===== config.mk =====
export PLATFORM = asap7
export DESIGN_NAME = fp_wb_arbiter
export DESIGN_NICKNAME = d
export VERILOG_FILES = /design/src/rtl/riscv_types.sv /design/src/rtl/fp_wb_fifo.sv /design/src/rtl/fp_wb_arbiter.sv
export SDC_FILE = /design/constraint.sdc
export NUM_CORES = 1
export LEC_CHECK = 0
export BUFFER_PORTS_ARGS = -buffer_cell BUFx3_ASAP7_75t_R
export CAP_MARGIN = 0
export CORE_ASPECT_RATIO = 1.5
export CORE_UTILIZATION = 59
export CORNER = BC
export DETAILED_ROUTE_END_ITERATION = 8
export PLACE_DENSITY = 0.83
export SETUP_SLACK_MARGIN = 10.0
export SLEW_MARGIN = 20
export SYNTH_ARGS = -nofsm -noshare
export SYNTH_HDL_FRONTEND = slang
export SYNTH_HIERARCHICAL = 1
export SYNTH_MINIMUM_KEEP_SIZE = 0
export SYNTH_SLANG_ARGS = --single-unit

===== constraint.sdc =====
# times in ps, capacitances in fF
create_clock -name clk -period 340 [get_ports clk]
set_input_delay 68 -clock clk [delete_from_list [all_inputs] [get_ports clk]]
set_output_delay 68 -clock clk [all_outputs]
set_load 0.5 [all_outputs]

===== src/rtl/riscv_types.sv =====
// riscv_types: shared execute/writeback types for the FP result path
package riscv_types;
  typedef struct packed {
    logic [4:0] rd_addr;
    logic [2:0] rob_id;
    logic       rd_wb;
    logic       fp_dest;
  } exe_p_mux_bus_type;
  typedef struct packed {
    logic [31:0]       result;
    exe_p_mux_bus_type signals;
    logic [4:0]        fflags;
  } fp_wb_entry_t;
  localparam int FFLAG_NV = 4;
  localparam int FFLAG_DZ = 3;
  localparam int FFLAG_OF = 2;
  localparam int FFLAG_UF = 1;
  localparam int FFLAG_NX = 0;
endpackage


===== src/rtl/fp_wb_fifo.sv =====
// fp_wb_fifo: per-source circular result buffer with combinational head
module fp_wb_fifo
  import riscv_types::*;
#(
  parameter int DEPTH = 2
) (
  input  logic                     clk,
  input  logic                     reset_n,
  input  logic                     flush,
  input  logic                     push,
  input  logic                     pop,
  input  fp_wb_entry_t             din,
  output logic [$clog2(DEPTH):0]   count,
  output logic                     full,
  output logic                     empty,
  output fp_wb_entry_t             head
);
  localparam int AW = $clog2(DEPTH);
  fp_wb_entry_t mem [DEPTH];
  logic [AW-1:0] rptr, wptr;
  logic do_push, do_pop;
  assign full = count == (AW+1)'(DEPTH);
  assign empty = count == '0;
  assign do_push = push && !full;
  assign do_pop = pop && !empty;
  assign head = mem[rptr];
  always_ff @(posedge clk) begin
    if (!reset_n || flush) begin
      count <= '0;
      rptr <= '0;
      wptr <= '0;
    end else begin
      if (do_push) wptr <= wptr + AW'(1);
      if (do_pop) rptr <= rptr + AW'(1);
      count <= count + (AW+1)'(do_push) - (AW+1)'(do_pop);
    end
  end
  always_ff @(posedge clk) if (do_push) mem[wptr] <= din;
endmodule


===== src/rtl/fp_wb_arbiter.sv =====
// fp_wb_arbiter: round-robin serialiser of FP unit results onto one writeback port
module fp_wb_arbiter
  import riscv_types::*;
#(
  parameter int NUM_UNITS  = 4,
  parameter int FIFO_DEPTH = 2
) (
  input  logic                         clk,
  input  logic                         reset_n,
  input  logic                         flush,
  input  logic [NUM_UNITS-1:0]         unit_valid,
  input  logic [31:0]                  unit_result [NUM_UNITS],
  input  exe_p_mux_bus_type            unit_signals [NUM_UNITS],
  input  logic [4:0]                   unit_fflags [NUM_UNITS],
  output logic [NUM_UNITS-1:0]         unit_en,
  output logic                         wb_valid,
  input  logic                         wb_ready,
  output logic [31:0]                  wb_result,
  output exe_p_mux_bus_type            wb_signals,
  output logic [4:0]                   wb_fflags,
  output logic [$clog2(NUM_UNITS)-1:0] wb_src
);
  localparam int SW = $clog2(NUM_UNITS);
  localparam int CW = $clog2(FIFO_DEPTH) + 1;
  logic [NUM_UNITS-1:0] full, empty, push, pop, nz;
  logic [CW-1:0] count [NUM_UNITS];
  fp_wb_entry_t head [NUM_UNITS];
  fp_wb_entry_t din [NUM_UNITS];
  logic [SW-1:0] rr_ptr, lock_src, rr_sel, grant;
  logic lock;
  for (genvar i = 0; i < NUM_UNITS; i++) begin : g_fifo
    assign unit_en[i] = !full[i];
    assign push[i] = unit_valid[i] && unit_en[i];
    assign pop[i] = wb_valid && wb_ready && grant == SW'(i);
    assign nz[i] = count[i] != '0;
    assign din[i] = '{result: unit_result[i], signals: unit_signals[i], fflags: unit_fflags[i]};
    fp_wb_fifo #(.DEPTH(FIFO_DEPTH)) u_fifo (
      .clk(clk),
      .reset_n(reset_n),
      .flush(flush),
      .push(push[i]),
      .pop(pop[i]),
      .din(din[i]),
      .count(count[i]),
      .full(full[i]),
      .empty(empty[i]),
      .head(head[i])
    );
  end
  // descending scan so the nearest non-empty source above rr_ptr wins
  always_comb begin
    rr_sel = '0;
    for (int j = NUM_UNITS - 1; j >= 0; j--)
      if (!empty[(int'(rr_ptr) + j) % NUM_UNITS]) rr_sel = SW'((int'(rr_ptr) + j) % NUM_UNITS);
  end
  assign grant = lock ? lock_src : rr_sel;
  assign wb_valid = |nz;
  assign wb_result = wb_valid ? head[grant].result : '0;
  assign wb_signals = wb_valid ? head[grant].signals : '0;
  assign wb_fflags = wb_valid ? head[grant].fflags : '0;
  assign wb_src = wb_valid ? grant : '0;
  always_ff @(posedge clk) begin
    if (!reset_n || flush) begin
      rr_ptr <= '0;
      lock <= 1'b0;
      lock_src <= '0;
    end else if (wb_valid && wb_ready) begin
      rr_ptr <= grant == SW'(NUM_UNITS - 1) ? '0 : grant + SW'(1);
      lock <= 1'b0;
    end else if (wb_valid) begin
      lock <= 1'b1;
      lock_src <= grant;
    end
  end
endmodule


==> results of run 1 <==
-- metrics by stage --
step / utilization [%] / cells / power (mW) / setup TNS [ps]
2_1_floorplan: - / 2306 / 3.94 / 0
3_3_place_gp: 63.3 / 2642 / 4.17 / 0
3_5_place_dp: 63.3 / 2642 / 4.20 / 0
4_1_cts: 66.1 / 2703 / 5.52 / -1817
5_1_grt: 66.4 / 2710 / 5.68 / -2463
6_report: 66.4 / 2710 / 5.54 / -2021
-- routing by layer --
layer  GRT usage, %  vias to the layer above
M1                -                     7956
M2             32.1                    10800
M3             24.4                     1278
M4             2.57                      159
M5             2.93                        0
M6                0                        0
M7                0                        -
-- final timing paths --
check / from / to / cells after the start / slack [ps]
setup reg to reg: g_fifo[3].u_fifo/count[1]$_SDFF_PP0_ / g_fifo[3].u_fifo/rptr$_SDFFE_PP0P_ / 13 / 23
hold reg to reg: g_fifo[3].u_fifo/mem[1][5]$_DFFE_PP_ / g_fifo[3].u_fifo/mem[1][5]$_DFFE_PP_ / 2 / 50
setup / recovery: lock$_SDFFE_PP0P_ / wb_signals[3] / 7 / -51
hold / removal: unit_result[0] / g_fifo[3].u_fifo/mem[0][15]$_DFFE_PP_ / 2 / 8
-- layout by cell type (no fill, tap or decap), drive strengths merged --
| cell type | netlist | final |
|---|---|---|
| MAJ | 1 | 1 |
| OR2 | 4 | 4 |
| AO221 | 5 | 5 |
| OR4 | 1 | 1 |
| AO32 | 1 | 1 |
| NOR2 | 382 | 382 |
| OA22 | 1 | 1 |
| INV | 228 | 232 |
| AO31 | 1 | 1 |
| OA33 | 1 | 1 |
| AND4 | 2 | 2 |
| OA21 | 206 | 206 |
| AND3 | 10 | 10 |
| OAI21 | 1 | 1 |
| AO21 | 479 | 479 |
| NAND2 | 195 | 195 |
| OA211 | 111 | 111 |
| AO22 | 47 | 47 |
| AND2 | 41 | 41 |
| XOR2 | 4 | 4 |
| OR5 | 1 | 1 |
| DFFHQN | 401 | 401 |
| BUF | 181 | 383 |
| XNOR2 | 1 | 1 |
| OR3 | 1 | 1 |
-- sequential cells by signal (all words and copies together) (netlist names), named ones only --
name,flops
lock,1
g_fifo.u_fifo/wptr,4
g_fifo.u_fifo/count,8
g_fifo.u_fifo/mem,376
g_fifo.u_fifo/rptr,4
rr_ptr,2
lock_src,2
-- where the power goes --
group | total [mW] | internal, mW | leakage [nW] | switching [mW]
clock | 1.25 | 0.640 | 7.85 | 0.610
combinational | 1.69 | 1.01 | 128 | 0.686
sequential | 2.59 | 2.32 | 62.4 | 0.272
total | 5.54 | 3.97 | 198 | 1.57
-- worst max-delay path, stage by stage, from the launching register on --
cell and delay (ps):
DFFHQNx1 43, INVx1 19, NAND2x2 26, BUFx12f 27, OA211x2 52, AO21x1 21, AO22x1 21, BUFx3 13
-- layout make-up --
| class | count | area share [%] |
|---|---|---|
| repair buffers | 353 | 11.1 |
| multi-input cells | 1496 | 44.7 |
| clock buffers | 30 | 2.42 |
| well taps | 198 | 1.81 |
| clock inverters | 4 | 0.110 |
| inverters | 228 | 3.20 |
| flip-flops and latches | 401 | 36.6 |
-- kinds of logic after synthesis --
group           count (synthesis)  share of synthesized area (%)
buf+inv                       409                           10.1
flops                         401                           40.6
compound gates                853                           29.6
simple gates                  637                           19.4
fa+ha+maj                       1                         0.0455
xor+xnor                        5                          0.278
-- what timing repair did --
action                                 in CTS  in global routing
pin swaps                                  17                 35
cloned                                     15                  3
setup endpoints to repair                  49                 50
setup buffers                              12                  5
resized for setup                          76                 19
hold buffers                                0                  0
endpoints found under the hold margin       0                  0
==> flow_metrics.tcl, run 1 <==
set metrics [dict create \
    cts_num_sinks 401 \
    routed_wl_um 6310 \
    ios 250 \
    setup_viol 48 \
    grt_pass1_wl_um 9590 \
    via_count 20200 \
    vdd_drop_max_mv 6.29 \
    ys_seq_area_share_pct 40.6 \
    yosysUniqueCellTypes 33 \
    finClkSkew_ps 7.59 \
    fin_hold_ws_ps 8.18 \
    async_flop_share_pct 0 \
    yosysTopAreaCellShare_pct 40.6 \
    violations "negative setup slack" \
    ant_nets 0 \
    place_congestion 0.583 \
    syn-num-nets 2502 \
    finalHoldViolations 0 \
    hpwl_um 4470 \
    required_ps 272 \
    tightestPinTransition_ps 108 \
    fp.dieW_um 20.0 \
    p_leak_nw 198 \
    top_layer "M5" \
    grt_pass1_vias 18500 \
    grt_usage_pct 12.7 \
    layout-drive-gt1-share_pct 36.5 \
    clk_path_buf_depth 3 \
    die_area_um2 583 \
    synth_cells 2306 \
    cts_tree "built" \
    critPathArrivalTime_ps 323 \
    syn_area_per_cell_um2 0.125 \
    vias_per_cell 7.44 \
    finalCriticalPeriod_ps 391 \
    m2Wirelength_um 2430 \
    clk_pin_slew_ps 19 \
    worstPathMaxFanout 74 \
    ys_seq_elements 401 \
    pwr_density_cell_nw_per_um2 17300 \
    drv_cap 0 \
    start_util_pct 60.0 \
    areaGrowthSynthToFinish_pct 10.8 \
    yosys-top-cells-area "DFFHQNx1 41%, NOR2x1 12%, AO21x1 11%" \
    grt_max_degree 75 \
    clk_latency_ps 70 \
    synthFlopType "DFFHQNx1" \
    final-seq-area_um2 117 \
    final_cell_area_um2 319 \
    synthesis.area_um2 288 \
    synth_common_cells "401 x DFFHQNx1, 382 x NOR2x1, 359 x AO21x1, 223 x INVx1, 206 x OA21x2" \
    worstSetupStartpointType "flop" \
    multi_input_area_um2 143 \
    end_kind "output pin" \
    layout_setup_ws_ps -51.1 \
    post_drt_wl_per_cell_um 2.33 \
    drtPass1Iterations 5 \
    htree_levels 1 \
    relSlewSlack_pct 66.2 \
    fmax_mhz 2560 \
    core_area_um2 481 \
    clockRootBuffer "BUFx8" \
    synth_warnings 36 \
    dpl_worst_slack_ps 18.8 \
    nets 2696 \
    status "finished, violations left" \
    num-fill-cells 2495 \
    hp-class "in2reg" \
    critPathKind "reg2out" \
    antennaDiodeCount 0 \
    post-synth-top-count-cell "DFFHQNx1" \
    slew_viol_final 0 \
    m4WireLength_um 802 \
    drc 0 \
    io_buffer_count 249 \
    rsz0062_at_grt "true" \
    overflow 0 \
    synth_area_leader_cell "DFFHQNx1" \
    row_count 99 \
    placed_cell_area_um2 304 \
    dr_wl_m3_um 2860 \
    die-height_um 29.1 \
    cts_buffers 20 \
    min_period_over_period_pct 115 \
    first_iter_violations 516 \
]
Note: power is estimated with default switching activity, not from simulation.
==> run 2, diff against run 1 <==
Settings changed: CTS_BUF_LIST set to BUFx16f_ASAP7_75t_R.
==> run 2 against run 1 <==
  * The run still ends with negative setup slack unresolved
  * Combinational power about the same
  * Setup slack improved by 21 ps
  * Flip-flop and latch count unchanged
  * Sequential power about the same
  * Routed wire length decreased by 0.73%
  * Non-clock buffer count shrank 5
  * Global-route usage shrank 0.072 points
  * Sequential share of layout area rose by 0.15 points
  * Die area stayed put
==> flow_metrics.tcl, run 2 (synthesis results as in run 1) <==
set metrics [dict create \
    ant_nets 0 \
    tightestPinTransition_ps 119 \
    m2Wirelength_um 2410 \
    pwr_density_cell_nw_per_um2 17200 \
    final-seq-area_um2 117 \
    p_sw_share_pct 28.7 \
    drc 0 \
    antennaDiodeCount 0 \
    largest_reg_flops 376 \
    first_iter_violations 524 \
    via_count 20100 \
    status "finished, violations left" \
    cts_tree "built" \
    min_to "g_fifo[1].u_fifo/mem[0][14]$_DFFE_PP_" \
    finalCriticalPeriod_ps 370 \
    power.switching_mw 1.57 \
    required_ps 272 \
    multi_input_area_um2 143 \
    r2r_start "g_fifo[1].u_fifo/count[1]$_SDFF_PP0_" \
    post_drt_wl_per_cell_um 2.31 \
    grt_usage_pct 12.6 \
    layout_setup_ws_ps -30.3 \
    overflow 0 \
    dpl_worst_slack_ps 18.8 \
    setup_viol 48 \
    io_buffer_count 249 \
    fin_hold_ws_ps 19.0 \
    htree_levels 1 \
    die-height_um 29.1 \
    hp-class "in2reg" \
    grt_pass1_wl_um 9550 \
    p_int_mw 3.90 \
    nets 2691 \
    cts_hold_buf 0 \
    fmax_mhz 2700 \
    sequentialPowerShare_pct 47.4 \
    reg2reg_slack_ps 24 \
    m4WireLength_um 811 \
    worstPathMaxFanout 7 \
    clk_path_buf_depth 3 \
    ios 250 \
    start_util_pct 60.0 \
    row_count 99 \
    grt_max_degree 75 \
    drv_cap 0 \
    p_leak_nw 197 \
    drtPass1Iterations 4 \
    worstSetupStartpointType "flop" \
    place_congestion 0.583 \
    fp.dieW_um 20.0 \
    clockRootBuffer "BUFx16f" \
    dr_wl_m3_um 2830 \
    routed_wl_um 6260 \
    min_period_over_period_pct 109 \
    r2r_cells 13 \
    critPathArrivalTime_ps 302 \
    critPathKind "reg2out" \
    finalHoldViolations 0 \
    core_area_um2 481 \
    share_comb_of_total_power_pct 30.7 \
    vias_per_cell 7.43 \
    hpwl_um 4470 \
    areaGrowthSynthToFinish_pct 10.4 \
    num-fill-cells 2511 \
    violations "negative setup slack" \
    r2r_end "g_fifo[3].u_fifo/rptr$_SDFFE_PP0P_" \
    grt_pass1_vias 18400 \
    regMostFlops "g_fifo.u_fifo/mem" \
    cts_buffers 20 \
    relSlewSlack_pct 62.9 \
    clk_pin_slew_ps 19 \
    end_kind "output pin" \
    layout-drive-gt1-share_pct 36.3 \
    hp-start "unit_signals[29]" \
    vdd_drop_max_mv 6.36 \
    die_area_um2 583 \
    finClkSkew_ps 6.20 \
    reg_top3 "g_fifo.u_fifo/mem (376), g_fifo.u_fifo/count (8)" \
    rsz0062_at_grt "true" \
    layout_commonest_cell "DFFHQNx1" \
    p_clk_share_pct 21.9 \
    clk_latency_ps 58 \
    slew_viol_final 0 \
    final_util_pct 66.2 \
    hold_depth 2 \
    layout_common_cells "397 x DFFHQNx1, 382 x NOR2x1, 357 x AO21x1" \
    cts_num_sinks 401 \
]
## run 2: cell count changes in the layout (fill, tap and decap cells not counted)
cell     delta
BUFx16f     +2
BUFx3       +1
INVx1       +3
INVx2       +6
BUFx12f     +1
BUFx12      -4
BUFx8       -4
BUFx4       -2
BUFx4f      -4
BUFx6f      -2
BUFx2       -2
## run 2: power by group through the flow
stage               clock network, mW  logic (mW)  registers, mW
floorplan                           0        1.32           2.63
finish                           1.20        1.68           2.59
global route                     1.25        1.75           2.61
CTS                              1.20        1.65           2.60
global placement                    0        1.53           2.64
detailed placement                  0        1.55           2.65
## run 2: area by class of cell
type / count / area share, %
Sequential cell: 401 / 36.8
Clock buffer: 21 / 2.12
Tap cell: 198 / 1.82
Timing Repair Buffer: 348 / 10.9
Multi-Input combinational cell: 1496 / 44.9
Inverter: 228 / 3.21
Clock inverter: 13 / 0.266
## run 2: metal layers
metal,vias to the layer above,GRT usage (%),share of wire (%)
M1,7946,-,-
M5,0,2.80,3.3
M4,150,2.58,13
M6,0,0,0
M2,10700,32.1,39
M7,-,0,0
M3,1283,24.2,45
## run 2: worst max path at each step
stage	startpoint	endpoint	slack, ps	cells past startpoint
floorplan	g_fifo[3].u_fifo/count[0]$_SDFF_PP0_	flop	16	12
global placement	g_fifo[3].u_fifo/count[0]$_SDFF_PP0_	wb_result[12]	23	9
detailed placement	g_fifo[3].u_fifo/count[0]$_SDFF_PP0_	wb_result[2]	19	9
CTS	g_fifo[3].u_fifo/count[1]$_SDFF_PP0_	wb_result[13]	-31	10
global route	g_fifo[0].u_fifo/count[0]$_SDFF_PP0_	wb_signals[3]	-41	9
finish	g_fifo[3].u_fifo/count[0]$_SDFF_PP0_	wb_signals[3]	-30	10
## run 2: metrics by stage
stage | TNS (ps) | power (mW) | cells | instance area (µm²)
finish | -1327 | 5.48 | 2705 | 318
global route | -1804 | 5.61 | 2705 | 318
CTS | -1380 | 5.45 | 2701 | 317
detailed placement | 0 | 4.20 | 2642 | 304
global placement | 0 | 4.17 | 2642 | 304
floorplan | 0 | 3.94 | 2306 | 288
## run 2: critical path, cell delays in order, from the launching register on
cell and delay (ps):
DFFHQNx1 42, AND2x4 18, INVx3 5, OA211x2 24
OA33x2 38, BUFx12f 18, BUFx12f 17, OA211x2 22
AO21x1 21, AO22x1 21, BUFx3 13
## run 2: repair_timing
action,4_1_cts,5_1_grt
endpoints found under the hold margin,0,0
setup buffers,12,2
pin swaps,7,41
gates cloned,13,2
resized for setup,60,30
endpoints found under the setup margin,49,49
==> run 3, diff against run 2 <==
Settings changed: BUFFER_PORTS_ARGS -buffer_cell BUFx3_ASAP7_75t_R to -buffer_cell BUFx2_ASAP7_75t_R, CTS_BUF_LIST BUFx16f_ASAP7_75t_R to unset.
==> run 3 against run 2 <==
  * The flow still finishes with violations (negative setup slack)
  * Sequential share of layout area up 0.28 points
  * Clock skew up 1.0 ps
  * Non-clock buffer count up 4
  * Maximum frequency down 3.8%
  * Register-to-register slack better by 14 ps
  * Largest power group unchanged
  * Flip-flop and latch count unchanged
  * Via count down 0.12%
  * Critical endpoint is now wb_result[20]
  * Critical path depth down 1
  * Critical path type unchanged
==> flow_metrics.tcl, run 3 (synthesis results as in run 1) <==
set metrics [dict create \
    status "finished, violations left" \
    violations "negative setup slack" \
    largest_reg_flops 376 \
    clk_path_buf_depth 3 \
    cpMostUsedCell "OA211x2" \
    grt_max_degree 69 \
    reg_top3 "g_fifo.u_fifo/mem (376), g_fifo.u_fifo/count (8)" \
    hpwl_um 4500 \
    worstSetupStartpointType "flop" \
    hp-start "unit_result[60]" \
    ios 250 \
    routed_wl_um 6240 \
    dpl_worst_slack_ps 19.4 \
    row_count 99 \
    vdd_drop_max_mv 6.76 \
    regMostFlops "g_fifo.u_fifo/mem" \
    critPathArrivalTime_ps 317 \
    layout_common_cells "397 x DFFHQNx1, 382 x NOR2x1, 356 x AO21x1" \
    grt_pass1_wl_um 9500 \
    placed_cell_area_um2 301 \
    finClkSkew_ps 7.20 \
    layout_commonest_cell "DFFHQNx1" \
    crit_path_top_delay_cell "DFFHQNx1" \
    min_period_over_period_pct 113 \
    crit_start "g_fifo[2].u_fifo/count[0]$_SDFF_PP0_" \
    multi_input_area_um2 143 \
    post_drt_wl_per_cell_um 2.30 \
    r2r_start "g_fifo[3].u_fifo/count[1]$_SDFF_PP0_" \
    end_kind "output pin" \
    cts_num_sinks 401 \
    grt_usage_pct 12.5 \
    ant_nets 0 \
    p_leak_nw 193 \
    required_ps 272 \
    vias_per_cell 7.41 \
    layout-drive-gt1-share_pct 36.5 \
    grt_pass1_vias 18200 \
    antennaDiodeCount 0 \
    place_congestion 0.587 \
    core_area_um2 481 \
    layout_setup_ws_ps -45.2 \
    pwr_density_cell_nw_per_um2 17500 \
    m4WireLength_um 877 \
    die-height_um 29.1 \
    relSlewSlack_pct 65.9 \
    finalCriticalPeriod_ps 385 \
    clockRootBuffer "BUFx8" \
    clk_latency_ps 70 \
    drc 0 \
    m2Wirelength_um 2370 \
    io_buffer_count 249 \
    drtPass1Iterations 4 \
    finalHoldViolations 0 \
    first_iter_violations 547 \
    dr_wl_m3_um 2830 \
    cp_slowest_stage_delay_ps 39 \
    fp.dieW_um 20.0 \
    hp-class "in2reg" \
    final-seq-area_um2 117 \
    final_util_pct 65.7 \
    htree_levels 1 \
    cts_buffers 20 \
    die_area_um2 583 \
    worstPathMaxFanout 7 \
    final_cell_area_um2 316 \
    tightestPinTransition_ps 109 \
    rsz0062_at_grt "true" \
    areaGrowthSynthToFinish_pct 9.52 \
    path_cells "AND2x2, OA211x2, OA33x2, BUFx6f, BUFx12f, OA211x2, AO21x1, AO22x2, BUFx3" \
    num-fill-cells 2501 \
    cts_tree "built" \
    slew_viol_final 0 \
    nets 2695 \
    critPathKind "reg2out" \
    via_count 20100 \
    setup_viol 48 \
    overflow 0 \
    cts_hold_buf 0 \
    clk_pin_slew_ps 18 \
    fmax_mhz 2600 \
    start_util_pct 60.0 \
    drv_cap 0 \
]
==> run 3: cell types whose count changed in the layout (fill, tap and decap cells not counted), sizes merged <==
cell	previous run	this run
BUF	369	382
INV	241	233
CKINVDC	0	1
==> run 3: final timing paths <==
path,endpoint,slack [ps],depth (start not counted)
worst max-delay path,wb_result[20],-45,9
worst min-delay path,g_fifo[2].u_fifo/mem[0][43]$_DFFE_PP_,10,2
worst max register to register,flop,38,14
worst min register to register,g_fifo[0].u_fifo/mem[1][13]$_DFFE_PP_,49,2
==> run 3: layout make-up <==
class	instances	share of cell area (%)
clock buffer	30	2.53
multi-input combinational	1496	45.2
tap	198	1.83
inverter	228	3.24
sequential	401	37.1
timing repair buffer	352	9.85
clock inverter	6	0.291
==> run 3: stage by stage <==
step	instances	hold slack [ps]	total power [mW]	TNS (ps)
after global placement	2650	49.1	4.14	0
after detailed placement	2650	49.0	4.17	0
after CTS	2708	6.66	5.53	-1652
final	2711	10.0	5.53	-1785
after floorplan	2306	47.8	3.94	0
after global routing	2711	5.65	5.68	-2271
==> run 3: repair_timing <==
item | 4_1_cts | 5_1_grt
setup buffers | 12 | 2
pin swaps | 20 | 40
gates cloned | 10 | 2
setup endpoints to repair | 49 | 50
gates resized for setup | 91 | 10
==> run 3: report_power, final <==
part	internal [mW]	switching, mW
combinational	0.958	0.674
sequential	2.32	0.272
clock	0.672	0.637
total	3.95	1.58
==> run 3: metal layers <==
layer  track usage (%)  vias to the layer above
M4                3.49                      135
M3                24.2                     1283
M6                   0                        0
M7                   0                        -
M2                31.3                    10700
M1                   -                     7956
M5                2.29                        2
==> run 3: critical path, delay by kind of cell, from the launching register on <==
kind                   cells  cell delay, ps
AND/OR/NAND/NOR            1              21
buffers and inverters      3              49
AO/OA/AOI/OAI              5             129
flip-flops                 1              39
